$ cat src/rtl/imem_arbiter_if.sv
// Bus bundle between the fetch stage, the program loader, the RAM macro and
// the instruction-memory arbiter.
//   fetch_*   : fetch read requests and responses
//   ld_*      : loader read/write requests and read responses
//   mem_*     : single-port synchronous RAM drive and read data
// Modports:
//   slave  : the arbiter's view (takes requests and RAM data, drives grants,
//            responses and the RAM controls)
//   master : the surrounding environment's view (requesters plus RAM)
interface imem_arbiter_if #(
    parameter int unsigned ADDR_W = 12,
    parameter int unsigned DATA_W = 32
);
    logic              fetch_req;
    logic [ADDR_W-1:0] fetch_addr;
    logic              fetch_gnt;
    logic              fetch_rvalid;
    logic [DATA_W-1:0] fetch_rdata;

    logic              ld_req;
    logic              ld_we;
    logic [ADDR_W-1:0] ld_addr;
    logic [DATA_W-1:0] ld_wdata;
    logic              ld_gnt;
    logic              ld_rvalid;
    logic [DATA_W-1:0] ld_rdata;

    logic              mem_en;
    logic              mem_we;
    logic [ADDR_W-1:0] mem_addr;
    logic [DATA_W-1:0] mem_wdata;
    logic [DATA_W-1:0] mem_rdata;

    modport slave (
        input  fetch_req, fetch_addr,
        output fetch_gnt, fetch_rvalid, fetch_rdata,
        input  ld_req, ld_we, ld_addr, ld_wdata,
        output ld_gnt, ld_rvalid, ld_rdata,
        output mem_en, mem_we, mem_addr, mem_wdata,
        input  mem_rdata
    );

    modport master (
        output fetch_req, fetch_addr,
        input  fetch_gnt, fetch_rvalid, fetch_rdata,
        output ld_req, ld_we, ld_addr, ld_wdata,
        input  ld_gnt, ld_rvalid, ld_rdata,
        input  mem_en, mem_we, mem_addr, mem_wdata,
        output mem_rdata
    );
endinterface

$ cat src/rtl/imem_arbiter.sv
// Instruction RAM arbiter: shares one single-port synchronous RAM between the
// CPU fetch stage (read-only) and the program loader (read/write). One access
// is granted per cycle; each 1-cycle-latency read response is steered back to
// the requester that issued it.
// Ports:
//   clk  : clock, all state on the rising edge
//   rst  : asynchronous active-high reset
//   bus  : imem_arbiter_if.slave (fetch, loader and RAM signals)
// Grants and RAM drive are combinational from the requests and the state.
// Build option IMEM_ARB_STARVE_GUARD_EN: when defined, a fetch that has been
// denied MAX_WAIT consecutive cycles wins over the loader for one cycle.
// Otherwise the loader has strict priority.
module imem_arbiter #(
    parameter int unsigned ADDR_W   = 12,
    parameter int unsigned DATA_W   = 32,
    parameter int unsigned MAX_WAIT = 4
) (
    input  logic          clk,
    input  logic          rst,
    imem_arbiter_if.slave bus
);

    typedef enum logic [1:0] {
        IDLE       = 2'd0,
        RESP_FETCH = 2'd1,
        RESP_LD    = 2'd2
    } state_t;

    // The starvation guard is meaningless without at least one denied cycle.
    if (MAX_WAIT < 1) begin : g_max_wait_chk
        $error("imem_arbiter: MAX_WAIT must be at least 1");
    end

    state_t            state_q;
    state_t            state_d;
    logic              force_fetch;

    logic              fetch_gnt;
    logic              fetch_rvalid;
    logic [DATA_W-1:0] fetch_rdata;
    logic              ld_gnt;
    logic              ld_rvalid;
    logic [DATA_W-1:0] ld_rdata;
    logic              mem_en;
    logic              mem_we;
    logic [ADDR_W-1:0] mem_addr;
    logic [DATA_W-1:0] mem_wdata;

`ifdef IMEM_ARB_STARVE_GUARD_EN
    localparam int unsigned WAIT_W = $clog2(MAX_WAIT + 1);
    localparam logic [WAIT_W-1:0] WAIT_MAX = WAIT_W'(MAX_WAIT);

    logic [WAIT_W-1:0] wait_q;
    logic [WAIT_W-1:0] wait_d;

    // Count consecutive denied fetch cycles, saturating at WAIT_MAX.
    always_comb begin
        wait_d = '0;
        if (bus.fetch_req && !fetch_gnt) begin
            wait_d = (wait_q == WAIT_MAX) ? wait_q : wait_q + WAIT_W'(1);
        end
    end

    always_ff @(posedge clk or posedge rst) begin
        if (rst) begin
            wait_q <= '0;
        end else begin
            wait_q <= wait_d;
        end
    end

    assign force_fetch = (wait_q == WAIT_MAX) && bus.fetch_req;
`else
    assign force_fetch = 1'b0;
`endif

    // Response owner register; an in-flight response is dropped on reset.
    always_ff @(posedge clk or posedge rst) begin
        if (rst) begin
            state_q <= IDLE;
        end else begin
            state_q <= state_d;
        end
    end

    // Arbitration, RAM drive, next owner and response routing.
    always_comb begin
        fetch_gnt    = 1'b0;
        ld_gnt       = 1'b0;
        mem_en       = 1'b0;
        mem_we       = 1'b0;
        mem_addr     = '0;
        mem_wdata    = '0;
        state_d      = IDLE;
        fetch_rvalid = 1'b0;
        fetch_rdata  = '0;
        ld_rvalid    = 1'b0;
        ld_rdata     = '0;

        // Loader wins unless the starvation guard forces the fetch through.
        if (!rst) begin
            if (bus.ld_req && !force_fetch) begin
                ld_gnt = 1'b1;
            end else if (bus.fetch_req) begin
                fetch_gnt = 1'b1;
            end
        end

        if (ld_gnt) begin
            mem_en    = 1'b1;
            mem_we    = bus.ld_we;
            mem_addr  = bus.ld_addr;
            mem_wdata = bus.ld_we ? bus.ld_wdata : '0;
            state_d   = bus.ld_we ? IDLE : RESP_LD;
        end else if (fetch_gnt) begin
            mem_en    = 1'b1;
            mem_addr  = bus.fetch_addr;
            state_d   = RESP_FETCH;
        end

        case (state_q)
            RESP_FETCH: begin
                fetch_rvalid = 1'b1;
                fetch_rdata  = bus.mem_rdata;
            end
            RESP_LD: begin
                ld_rvalid = 1'b1;
                ld_rdata  = bus.mem_rdata;
            end
            default: ;
        endcase
    end

    assign bus.fetch_gnt    = fetch_gnt;
    assign bus.fetch_rvalid = fetch_rvalid;
    assign bus.fetch_rdata  = fetch_rdata;
    assign bus.ld_gnt       = ld_gnt;
    assign bus.ld_rvalid    = ld_rvalid;
    assign bus.ld_rdata     = ld_rdata;
    assign bus.mem_en       = mem_en;
    assign bus.mem_we       = mem_we;
    assign bus.mem_addr     = mem_addr;
    assign bus.mem_wdata    = mem_wdata;

endmodule

$ cat src/flat_wrapper.sv
// flat-port wrapper written by rule: the top's interface ports become plain ports
module imem_arbiter_flat 
#(
    parameter int unsigned ADDR_W   = 12,
    parameter int unsigned DATA_W   = 32,
    parameter int unsigned MAX_WAIT = 4
)
  (clk, rst, bus_fetch_req, bus_fetch_addr, bus_fetch_gnt, bus_fetch_rvalid, bus_fetch_rdata, bus_ld_req, bus_ld_we, bus_ld_addr, bus_ld_wdata, bus_ld_gnt, bus_ld_rvalid, bus_ld_rdata, bus_mem_en, bus_mem_we, bus_mem_addr, bus_mem_wdata, bus_mem_rdata);
  imem_arbiter_if #(.ADDR_W(ADDR_W), .DATA_W(DATA_W)) bus_i ();
  input  logic clk;
  input  logic rst;
  input wire logic [$bits(bus_i.fetch_req)-1:0] bus_fetch_req;
  input wire logic [$bits(bus_i.fetch_addr)-1:0] bus_fetch_addr;
  output wire logic [$bits(bus_i.fetch_gnt)-1:0] bus_fetch_gnt;
  output wire logic [$bits(bus_i.fetch_rvalid)-1:0] bus_fetch_rvalid;
  output wire logic [$bits(bus_i.fetch_rdata)-1:0] bus_fetch_rdata;
  input wire logic [$bits(bus_i.ld_req)-1:0] bus_ld_req;
  input wire logic [$bits(bus_i.ld_we)-1:0] bus_ld_we;
  input wire logic [$bits(bus_i.ld_addr)-1:0] bus_ld_addr;
  input wire logic [$bits(bus_i.ld_wdata)-1:0] bus_ld_wdata;
  output wire logic [$bits(bus_i.ld_gnt)-1:0] bus_ld_gnt;
  output wire logic [$bits(bus_i.ld_rvalid)-1:0] bus_ld_rvalid;
  output wire logic [$bits(bus_i.ld_rdata)-1:0] bus_ld_rdata;
  output wire logic [$bits(bus_i.mem_en)-1:0] bus_mem_en;
  output wire logic [$bits(bus_i.mem_we)-1:0] bus_mem_we;
  output wire logic [$bits(bus_i.mem_addr)-1:0] bus_mem_addr;
  output wire logic [$bits(bus_i.mem_wdata)-1:0] bus_mem_wdata;
  input wire logic [$bits(bus_i.mem_rdata)-1:0] bus_mem_rdata;
  assign bus_i.fetch_req = bus_fetch_req;
  assign bus_i.fetch_addr = bus_fetch_addr;
  assign bus_fetch_gnt = bus_i.fetch_gnt;
  assign bus_fetch_rvalid = bus_i.fetch_rvalid;
  assign bus_fetch_rdata = bus_i.fetch_rdata;
  assign bus_i.ld_req = bus_ld_req;
  assign bus_i.ld_we = bus_ld_we;
  assign bus_i.ld_addr = bus_ld_addr;
  assign bus_i.ld_wdata = bus_ld_wdata;
  assign bus_ld_gnt = bus_i.ld_gnt;
  assign bus_ld_rvalid = bus_i.ld_rvalid;
  assign bus_ld_rdata = bus_i.ld_rdata;
  assign bus_mem_en = bus_i.mem_en;
  assign bus_mem_we = bus_i.mem_we;
  assign bus_mem_addr = bus_i.mem_addr;
  assign bus_mem_wdata = bus_i.mem_wdata;
  assign bus_i.mem_rdata = bus_mem_rdata;
  imem_arbiter #(.ADDR_W(ADDR_W), .DATA_W(DATA_W), .MAX_WAIT(MAX_WAIT)) u_core (.clk(clk), .rst(rst), .bus(bus_i));
endmodule
$ cat config.mk
export PLATFORM = ihp-sg13g2
export DESIGN_NAME = imem_arbiter_flat
export DESIGN_NICKNAME = d
export VERILOG_FILES = /design/src/rtl/imem_arbiter_if.sv /design/src/rtl/imem_arbiter.sv /design/src/flat_wrapper.sv
export SDC_FILE = /design/constraint.sdc
export NUM_CORES = 1
export LEC_CHECK = 0
export BUFFER_PORTS_ARGS = -buffer_cell sg13g2_buf_4
export CAP_MARGIN = 40
export CORE_UTILIZATION = 30
export CTS_CLUSTER_DIAMETER = 60
export DETAILED_ROUTE_END_ITERATION = 6
export GPL_ROUTABILITY_DRIVEN = 1
export PLACE_DENSITY = 0.82
export SLEW_MARGIN = 20
export SYNTH_ARGS = -nofsm -noshare
export SYNTH_HDL_FRONTEND = slang
export SYNTH_SLANG_ARGS = --single-unit
$ cat constraint.sdc
create_clock -name clk -period 0.8 [get_ports clk]
set_input_delay 0.04 -clock clk [delete_from_list [all_inputs] [get_ports clk]]
set_output_delay 0.04 -clock clk [all_outputs]
set_load 0.02 [all_outputs]
==> impl_results.md, run 1 <==
- Status: did not finish
- Stopping stage: global routing (5_1_grt)
- Tool Error: [ERROR DPL-0033] detailed placement checks failed during check placement.
- XOR/XNOR Fraction of Synth Area: 0%
- Worst EP kind: output port
- Largest family of logic cells by synthesized area: simple AND/OR/NAND/NOR gates
- Cell Area, Synth: 0.00185 sq mm
- Hpwl dp: 9820 um
- Inst Count DP: 409
- CTS root buf: buf_4
- Std-Cell Rows: 20
- Initial Util: 31.4%
- CTS Buf Count: 3
- Simple-gate area share of the yosys netlist: 65.8%
- Sequential area share after synthesis: 5.30%
- Synth top area share: 31.4%
- H-tree Lvls: 1
- Cells after Synth: 195
- Pin count of the biggest net entering global routing: 9
- FF+latch count, synth: 2
- Initial antenna violation count: 0
- Area contributors post-synth: and2_1 (31%), nor2_2 (17%), inv_1 (11%)
- Avg Cell Area, Syn: 9.47 sq um
- CTS Sinks: 2
- Syn_nets: 288
- Yosys top cell by area: and2_1
- CTS Hold Bufs: 0
- Compound-cell area share of the yosys netlist: 6.39%
- GRT worst endpoint: bus_fetch_rdata[14]
- Netlist cell types: 14
- Multiplexer share of the synthesized area: 0%
- Placed cell area: 0.00486 sq mm
- Yosys warns: 1
- Die width: 113 um
- CTS max path bufs: 2
- Die Span Y: 113 um
- IO Count: 207
- Global placement routability congestion: 0.589
- Buffers on Ports: 206
## per-stage QoR
| stage | TNS (ns) | setup slack, ns | utilization [%] |
|---|---|---|---|
| 2_1_floorplan | 0 | 0.108 | - |
| 3_5_place_dp | -0.00370 | -0.00350 | 82.7 |
| 4_1_cts | -4.38 | -0.0936 | 89.1 |
| 3_3_place_gp | 0 | 0.0285 | 82.7 |
## synth_stat cells
cell / number
and2_1: 64
inv_1: 36
nor2_2: 29
a21oi_1: 13
nand3b_1: 13
nand2_1: 12
buf_2: 10
nor2b_1: 4
buf_4: 3
buf_8: 3
nor2_1: 3
buf_1: 2
dfrbpq_1: 2
nor3_1: 1
## cells by family after synthesis
group                  Yosys count
AND/OR/NAND/NOR                126
buffers and inverters           54
AO/OA/AOI/OAI                   13
flip-flops                       2
## repair_timing
item / CTS
resized for setup: 40
hold endpoints to repair: 0
setup endpoints to repair: 65
setup buffers: 3
pin swaps: 21
==> run 2: changes to the inputs <==
CORE_AREA = 18 18 109 112   (was unset)
CORE_UTILIZATION = unset   (was 30)
CTS_CLUSTER_DIAMETER = unset   (was 60)
DIE_AREA = 0 0 127 130   (was unset)
PLACE_DENSITY = unset   (was 0.82)
PLACE_DENSITY_LB_ADDON = 0.15   (was unset)
==> run 2 against run 1 <==
The flow now finishes, with violations (setup timing). Area after synthesis unchanged. Synthesized cell count did not move.
==> impl_results.md, run 2 <==
- Status: complete, but fails checks
- Failing checks: setup timing
- Biggest regs: u_core.state_q (2)
- Metal4 Usage GRT: 0%
- Routed len/inst: 27.6 um
- Max IR drop VDD: 4.42 mV
- Commonest non-fill, non-tap cell in the layout: buf_4
- Cell Area, Synth: 0.00185 sq mm
- Inst Count DP: 409
- CTS Buf Count: 3
- GRT Total Usage: 8.91%
- Synth Flop Type: dfrbpq_1
- Max-fanout violation count: 0
- Die width: 127 um
- Yosys top cell by area: and2_1
- Synth top area share: 31.4%
- Critical Path End Type: output port
- Unrepaired setup endpoints after global routing: true
- Commonest cells post-synth: and2_1 (64), inv_1 (36), nor2_2 (29)
- Post-route ant nets: 0
- Core area: 0.00823 sq mm
- Clock-pin slew on the worst setup and hold paths: 0.02 ns
- Sequential Power Share: 11.5%
- Initial antenna violation count: 0
- Hpwl dp: 9310 um
- Power Dens Cells: 211 mW/mm^2
- Final setup margin: -0.0999 ns
- GRT busiest layer: Metal2
- First-pass GRT wire length: 16000 um
- Rel. slew slack: 93.6%
- Number of global-route vias before repair: 1910
- Minimum clock period: 0.900 ns
- WHS Path Cells: 2
- Cell area after layout: 0.00582 sq mm
- Most frequent cell after synthesis: and2_1
- Min-delay src: bus_ld_we
- Metal3 usage: 13.1%
- CP startpoint kind: flip-flop
- N_taps: 0
- Sequential area share after synthesis: 5.30%
- Most flops, register: u_core.state_q
- Hold Fails Final Rpt: 0
- Remaining DRCs: 0
- Metal2 Resource Use GR: 23.6%
- Vias: 1842
- CTS max path bufs: 2
- Synthesis-to-finish area growth: 215%
- DRT Pass-1 Iters: 4
- Ant. Diodes: 0
- CTS Sinks: 2
- Buffers on Ports: 206
- FF+latch count, synth: 2
- Total power: 1.23 mW
- Sw Share: 30.9%
- Drt via density: 4.45
- Max Cap Violations: 0
- Full die area: 0.0165 sq mm
- Syn_nets: 288
- Layout Utilization: 70.7%
- Hold WC Path Type: in2reg
- Data required, critical path: 0.76 ns
- DR iter-0 viols: 94
- Placed cell area: 0.00491 sq mm
- Netlist cell types: 14
- Post-Route Setup TNS: -3.53 ns
- Final wirelength: 11400 um
- Worst path arrival time: 0.86 ns
- CTS root buf: buf_4
- TritonCTS clock tree: done
- H-tree Lvls: 1
- Global placement routability congestion: 0.595
- Final setup fails: 60
- Logic pwr share: 74.5%
- FMAX: 1110 MHz
- Cells after Synth: 195
- Fin cells: 414
- Hold EP: u_core.state_q[1]$_DFF_PP0_
- Commonest cells after routing, fill and taps aside: buf_4 (146), buf_8 (75), and2_1 (51), inv_1 (36), nor2_2 (29)
- Share of layout cells above drive strength 1: 65.7%
- Area contributors post-synth: and2_1 (31%), nor2_2 (17%), inv_1 (11%)
- P_leak: 256 nW
- Nets: 509
- IO Count: 207
- Clock network power share: 14.0%
- Yosys warns: 1
- CP Max Fanout: 8
- Worst-Margin Slew: 0.161 ns
- Pin count of the biggest net entering global routing: 9
- Largest register FFs: 2
- Initial Util: 22.4%
- Avg Cell Area, Syn: 9.47 sq um
- Total gr overflow: 0
- Final period util: 112%
- P_sw: 0.380 mW
- Internal power: 0.849 mW
- Crit Path Category: reg2out
- Die Span Y: 130 um
- Max Slew Vio Count: 0
- Std-Cell Rows: 24
-- run 2: cell counts after synthesis --
Identical to the previous run, type by type.
-- run 2: repair_timing --
action / 4_1_cts / 5_1_grt
resized for setup: 78 / 24
setup endpoints to repair: 64 / 66
pin swaps: 55 / 8
setup buffers: 2 / 0
hold buffers: 0 / 0
-- run 2: worst max-delay path by stage --
stage | from | to | slack [ns]
6_report | u_core.state_q[1]$_DFF_PP0_ | bus_ld_rdata[4] | -0.1
5_1_grt | u_core.state_q[0]$_DFF_PP0_ | bus_ld_rdata[4] | -0.15
4_1_cts | u_core.state_q[1]$_DFF_PP0_ | bus_ld_rdata[19] | -0.07
3_5_place_dp | u_core.state_q[1]$_DFF_PP0_ | bus_ld_rdata[19] | 0.002
3_3_place_gp | u_core.state_q[0]$_DFF_PP0_ | bus_fetch_rdata[13] | 0.02
2_1_floorplan | bus_ld_req | u_core.state_q[0]$_DFF_PP0_ | 0.11
-- run 2: layout make-up --
cell class / count / area, sq um
flip-flops and latches: 2 / 98.0
fillers: 364 / 2410
inverters: 36 / 196
multi-input cells: 139 / 1360
repair buffers: 234 / 4120
clock buffers: 3 / 43.5
-- run 2: kinds of logic after synthesis --
| group | synth area share [%] |
|---|---|
| flops | 5.30 |
| simple gates | 65.8 |
| buf+inv | 22.5 |
| compound gates | 6.39 |
-- run 2: power groups by stage --
stage	Combinational (mW)	Sequential, mW	Clock (mW)
2_1_floorplan	0.281	0.141	0
3_3_place_gp	0.763	0.142	0
3_5_place_dp	0.771	0.142	0
4_1_cts	0.888	0.141	0.176
5_1_grt	0.966	0.141	0.191
6_report	0.916	0.141	0.173
-- run 2: routing by layer --
| layer | vias to the layer above | routed length, um | share of wire, % |
|---|---|---|---|
| Metal5 | - | 0 | 0 |
| Metal4 | 0 | 154 | 1.3 |
| Metal3 | 17 | 4930 | 43 |
| Metal2 | 818 | 6350 | 56 |
| Metal1 | 1007 | - | - |
-- run 2: worst max-delay path: stages (launching register included) --
cell	delay, ns
dfrbpq_1	0.19
nor2b_2	0.12
buf_8	0.10
buf_8	0.08
and2_1	0.12
buf_8	0.10
-- run 2: stage by stage --
stage	setup WS [ns]	hold WS, ns
floorplan	0.108	0.0928
finish	-0.0999	0.0171
global route	-0.145	0.0201
global placement	0.0245	0.173
CTS	-0.0694	0.0172
detailed placement	0.00166	0.174
Note: power is estimated with default switching activity, not from simulation.
==> run 3: changes to the inputs <==
GPL_ROUTABILITY_DRIVEN = unset   (was 1)
RECOVER_POWER = 50   (was unset)
==> run 3 against run 2 <==
The run still ends with setup timing unresolved. Critical path type unchanged. Sequential share of layout area about the same. Highest routed layer unchanged. Maximum frequency about the same. Combinational power decreased by 2.9%. Clock power about the same. Critical path depth unchanged. Sequential cell count unchanged. Core utilization decreased by 1.7 points. Largest power group unchanged. Critical endpoint unchanged.
==> impl_results.md, run 3 (same netlist as run 2, synthesis figures left out) <==
- Status: complete, but fails checks
- Failing checks: setup timing
- Hold EP: u_core.state_q[1]$_DFF_PP0_
- FMAX: 1110 MHz
- Max Cap Violations: 0
- Die Span Y: 130 um
- CP startpoint kind: flip-flop
- Data required, critical path: 0.76 ns
- Ant. Diodes: 0
- Routed len/inst: 27.7 um
- Min-delay src: bus_ld_we
- H-tree Lvls: 1
- Minimum clock period: 0.900 ns
- CP Max Fanout: 8
- Final hold slack: 0.0170 ns
- Crit Path Category: reg2out
- Commonest cells after routing, fill and taps aside: buf_4 (126), buf_8 (75), and2_1 (51), inv_1 (36), nor2_2 (29)
- Post-route ant nets: 0
- Number of global-route vias before repair: 1910
- Critical Path End Type: output port
- P_leak: 259 nW
- Commonest non-fill, non-tap cell in the layout: buf_4
- CTS Sinks: 2
- Logic pwr share: 73.9%
- Global placement routability congestion: 0.595
- Vias: 1833
- Hold WC Path Type: in2reg
- CTS max path bufs: 2
- Fin cells: 414
- Final period util: 112%
- CTS Buf Count: 3
- WHS Path Cells: 2
- Inst Count DP: 409
- DRT Pass-1 Iters: 4
- Largest register FFs: 2
- Sw Share: 31.5%
- Remaining DRCs: 0
- Final setup fails: 65
- TritonCTS clock tree: done
- Die width: 127 um
- First-pass GRT wire length: 16000 um
- Std-Cell Rows: 24
- Unrepaired setup endpoints after global routing: true
- Most flops, register: u_core.state_q
- Pin count of the biggest net entering global routing: 9
- Biggest regs: u_core.state_q (2)
- Share of layout cells above drive strength 1: 61.1%
- Worst-Margin Slew: 0.153 ns
- P_sw: 0.379 mW
- Hpwl dp: 9310 um
- Buffers on Ports: 206
- Clock-pin slew on the worst setup and hold paths: 0.02 ns
- Sequential Power Share: 11.7%
- GRT Total Usage: 8.91%
- N_taps: 0
- Max-fanout violation count: 0
- CTS root buf: buf_4
- Core area: 0.00823 sq mm
- Rel. slew slack: 93.9%
- Power Dens Cells: 212 mW/mm^2
- Max IR drop VDD: 5.97 mV
- Worst path arrival time: 0.86 ns
- Total gr overflow: 0
- Initial Util: 22.4%
- Full die area: 0.0165 sq mm
- Synthesis-to-finish area growth: 207%
- Final setup margin: -0.0995 ns
- DR iter-0 viols: 89
- Initial antenna violation count: 0
- Drt via density: 4.43
- Hold Fails Final Rpt: 0
- Internal power: 0.824 mW
- Nets: 509
- Clock network power share: 14.4%
- IO Count: 207
- Max Slew Vio Count: 0
- Final wirelength: 11500 um
==> run 3: changes by cell type in the layout (fill, tap and decap cells not counted) <==
cell / previous run / this run
buf_4: 146 / 126
buf_1: 9 / 28
buf_2: 3 / 4
==> run 3: cell type report <==
type | instances | area, sq um
fill | 381 | 2550
inverter | 36 | 196
timing repair buffer | 234 | 3980
multi-input combinational | 139 | 1360
clock buffer | 3 | 43.5
sequential | 2 | 98.0
==> run 3: worst max-delay path, stage by stage (launching register included) <==
cell	delay, ns
dfrbpq_1	0.19
nor2b_2	0.12
buf_8	0.10
buf_8	0.08
and2_1	0.12
buf_8	0.10
==> run 3: repair_timing <==
action / in CTS / in global routing
hold buffers: 0 / 0
setup endpoints to repair: 64 / 66
gates resized for setup: 78 / 24
endpoints found under the hold margin: 0 / 0
setup buffers: 2 / 0
pin swaps: 55 / 8
==> run 3: power groups by stage <==
stage               clock network (mW)  logic (mW)  registers (mW)
finish                           0.173       0.889           0.141
detailed placement                   0       0.771           0.142
floorplan                            0       0.281           0.141
CTS                              0.176       0.888           0.141
global placement                     0       0.763           0.142
global route                     0.191       0.940           0.141
==> run 3: layer usage <==
layer | vias up | track usage (%) | wire [um]
Metal1 | 1007 | - | -
Metal2 | 811 | 23.6 | 6350
Metal3 | 15 | 13.1 | 4950
Metal4 | 0 | 0 | 151
Metal5 | - | 0 | 0
==> run 3: worst max path at each step <==
stage / start / end / slack [ns]
finish: u_core.state_q[1]$_DFF_PP0_ / bus_ld_rdata[4] / -0.1
CTS: u_core.state_q[1]$_DFF_PP0_ / bus_ld_rdata[19] / -0.07
global route: u_core.state_q[0]$_DFF_PP0_ / bus_ld_rdata[4] / -0.15
global placement: u_core.state_q[0]$_DFF_PP0_ / bus_fetch_rdata[13] / 0.02
detailed placement: u_core.state_q[1]$_DFF_PP0_ / bus_ld_rdata[19] / 0.002
floorplan: bus_ld_req / u_core.state_q[0]$_DFF_PP0_ / 0.11
==> run 3: per-stage QoR <==
stage               setup slack [ns]  area [sq um]  TNS (ns)  util [%]  power [mW]
floorplan                      0.108          1850         0         -       0.423
global placement              0.0245          4910         0      59.7       0.904
detailed placement           0.00166          4910         0      59.7       0.912
CTS                          -0.0694          5700     -3.10      69.3        1.20
global route                  -0.145          5680     -7.97      69.0        1.27
finish                       -0.0995          5680     -3.53      69.0        1.20
==> run 4: changes to the inputs <==
ABC_AREA = 1   (was unset)
==> run 4 against run 3 <==
The run still ends with setup timing unresolved. Total power increased by 6.6%. Via count rose by 4.0%. Non-clock buffer count increased by 8. Highest routed layer unchanged.
==> impl_results.md, run 4 <==
- Status: complete, but fails checks
- Failing checks: setup timing
- Biggest regs: u_core.state_q (2)
- Buffers on Ports: 206
- Most flops, register: u_core.state_q
- Hpwl dp: 9230 um
- Full die area: 0.0165 sq mm
- CTS Hold Bufs: 0
- Power Dens Cells: 216 mW/mm^2
- Clock-pin slew on the worst setup and hold paths: 0.02 ns
- Global placement routability congestion: 0.620
- CP Max Fanout: 8
- P_leak: 239 nW
- Fin cells: 426
- Vias: 1906
- Total gr overflow: 0
- Crit path largest cell delay: 0.17 ns
- Initial antenna violation count: 0
- Commonest cells post-synth: nor2_1 (66), inv_1 (38), nand2_1 (25)
- Final period util: 111%
- Avg Cell Area, Syn: 8.35 sq um
- Final setup fails: 63
- CTS Sinks: 2
- Synth Flop Type: dfrbpq_1
- Metal4 wire length: 172 um
- Unrepaired setup endpoints after global routing: true
- N_taps: 0
- IO Count: 207
- Final setup margin: -0.0884 ns
- Final hold slack: 0.0252 ns
- CTS Buf Count: 3
- Area contributors post-synth: nor2_1 (30%), nor2b_2 (16%), inv_1 (13%)
- GRT Total Usage: 8.83%
- Inst Count DP: 411
- Rel. slew slack: 93.5%
- Crit Path Category: reg2out
- Crit-path most repeated cell: buf_8
- Sequential area share after synthesis: 6.08%
- FF+latch count, synth: 2
- Multi-input gate area: 0.00141 sq mm
- Syn_nets: 286
- CTS max path bufs: 2
- Commonest non-fill, non-tap cell in the layout: buf_4
- Critical Path End Type: output port
- Storage cell area: 98.0 sq um
- CTS root buf: buf_4
- Die width: 127 um
- Worst path arrival time: 0.85 ns
- Initial Util: 19.6%
- Netlist cell types: 15
- Commonest cells after routing, fill and taps aside: buf_4 (145), buf_8 (70), nor2_2 (63), inv_1 (35), nand2_1 (24)
- DR iter-0 viols: 101
- Critical path's slowest cell: dfrbpq_1
- Most frequent cell after synthesis: nor2_1
- Post-route ant nets: 0
- CP cell instances: inv_2 -> nor2_2 -> inv_2 -> buf_8 -> buf_8 -> nor2_2 -> buf_8
- Share of layout cells above drive strength 1: 73.0%
- Synth top area share: 29.7%
- Data required, critical path: 0.76 ns
- Die Span Y: 130 um
- Worst-Margin Slew: 0.163 ns
- Max IR drop VDD: 1.53 mV
- Ant. Diodes: 0
- Yosys top cell by area: nor2_1
- Number of global-route vias before repair: 2027
- Hold Fails Final Rpt: 0
- DRT Pass-1 Iters: 4
- Cell Area, Synth: 0.00161 sq mm
- Drt via density: 4.47
- Largest register FFs: 2
- FMAX: 1130 MHz
- Max Cap Violations: 0
- Pin count of the biggest net entering global routing: 9
- H-tree Lvls: 1
- Core area: 0.00823 sq mm
- Yosys warns: 1
- Metal3 WL post-DR: 5410 um
- Synthesis-to-finish area growth: 269%
- Minimum clock period: 0.888 ns
- Fillers: 391
- Max Slew Vio Count: 0
- Min-delay src: bus_ld_we
- Max-fanout violation count: 0
- TritonCTS clock tree: done
- Critical Path Start: u_core.state_q[1]$_DFF_PP0_
- Nets: 521
- Final wirelength: 12000 um
- WL Metal2: 6390 um
- Delay-heaviest family, CP: buffers and inverters
- First-pass GRT wire length: 15800 um
- Routed len/inst: 28.1 um
- Hold WC Path Type: in2reg
- Remaining DRCs: 0
- Cells after Synth: 193
- Buf/Inv on CP: 5
- CP startpoint kind: flip-flop
- Std-Cell Rows: 24
## run 4: cell count changes after synthesis, sizes merged
cell,previous run,this run
nand3b,13,0
and2,64,0
a21oi,13,1
nand2,12,26
nand3,0,12
buf,18,12
nor2b,4,32
nor3,1,2
inv,36,39
nor2,32,67
## run 4: cell type report
class / count / share of cell area, %
sequential: 2 / 1.65
timing repair buffer: 242 / 70.0
multi-input combinational: 140 / 23.7
inverter: 39 / 3.88
clock buffer: 3 / 0.733
## run 4: cell families (layout without fill, tap and decap cells)
logic type / count (synthesis) / count (layout) / share of synthesized area (%)
AO/OA/AOI/OAI: 1 / 1 / 0.563
flip-flops: 2 / 2 / 6.08
buffers and inverters: 51 / 284 / 20.6
AND/OR/NAND/NOR: 139 / 139 / 72.7
## run 4: power breakdown
| group | switching (mW) | internal [mW] |
|---|---|---|
| Clock | 0.0406 | 0.136 |
| Combinational | 0.370 | 0.594 |
| Sequential | 0.00130 | 0.140 |
| Total | 0.412 | 0.870 |
## run 4: final timing paths
check                                               to  slack, ns  depth (start not counted)
max                                   bus_ld_rdata[12]      -0.09                          7
min                        u_core.state_q[1]$_DFF_PP0_       0.03                          2
max in group asynchronous  u_core.state_q[0]$_DFF_PP0_       0.61                          2
min in group asynchronous  u_core.state_q[1]$_DFF_PP0_       0.17                          2
## run 4: per-layer routing
metal   part of all wire, %  vias up  GRT usage, %
Metal5                    0        -             0
Metal4                  1.4        0             0
Metal3                   45       25          14.5
Metal2                   53      864          21.5
Metal1                    -     1017             -
## run 4: timing repair
item,CTS,global route
gates resized for setup,123,39
endpoints found under the setup margin,52,73
setup buffers,8,6
pin swaps,6,10
## run 4: stage by stage
stage	TNS, ns	instance area (sq um)	util, %	power, mW	worst slack [ns]
2_1_floorplan	0	1610	-	0.416	0.00129
3_3_place_gp	0	4720	57.4	0.900	0.0581
3_5_place_dp	0	4720	57.4	0.906	0.0364
4_1_cts	-1.50	5620	68.3	1.22	-0.0633
5_1_grt	-8.88	5940	72.2	1.35	-0.168
6_report	-2.50	5940	72.2	1.28	-0.0884
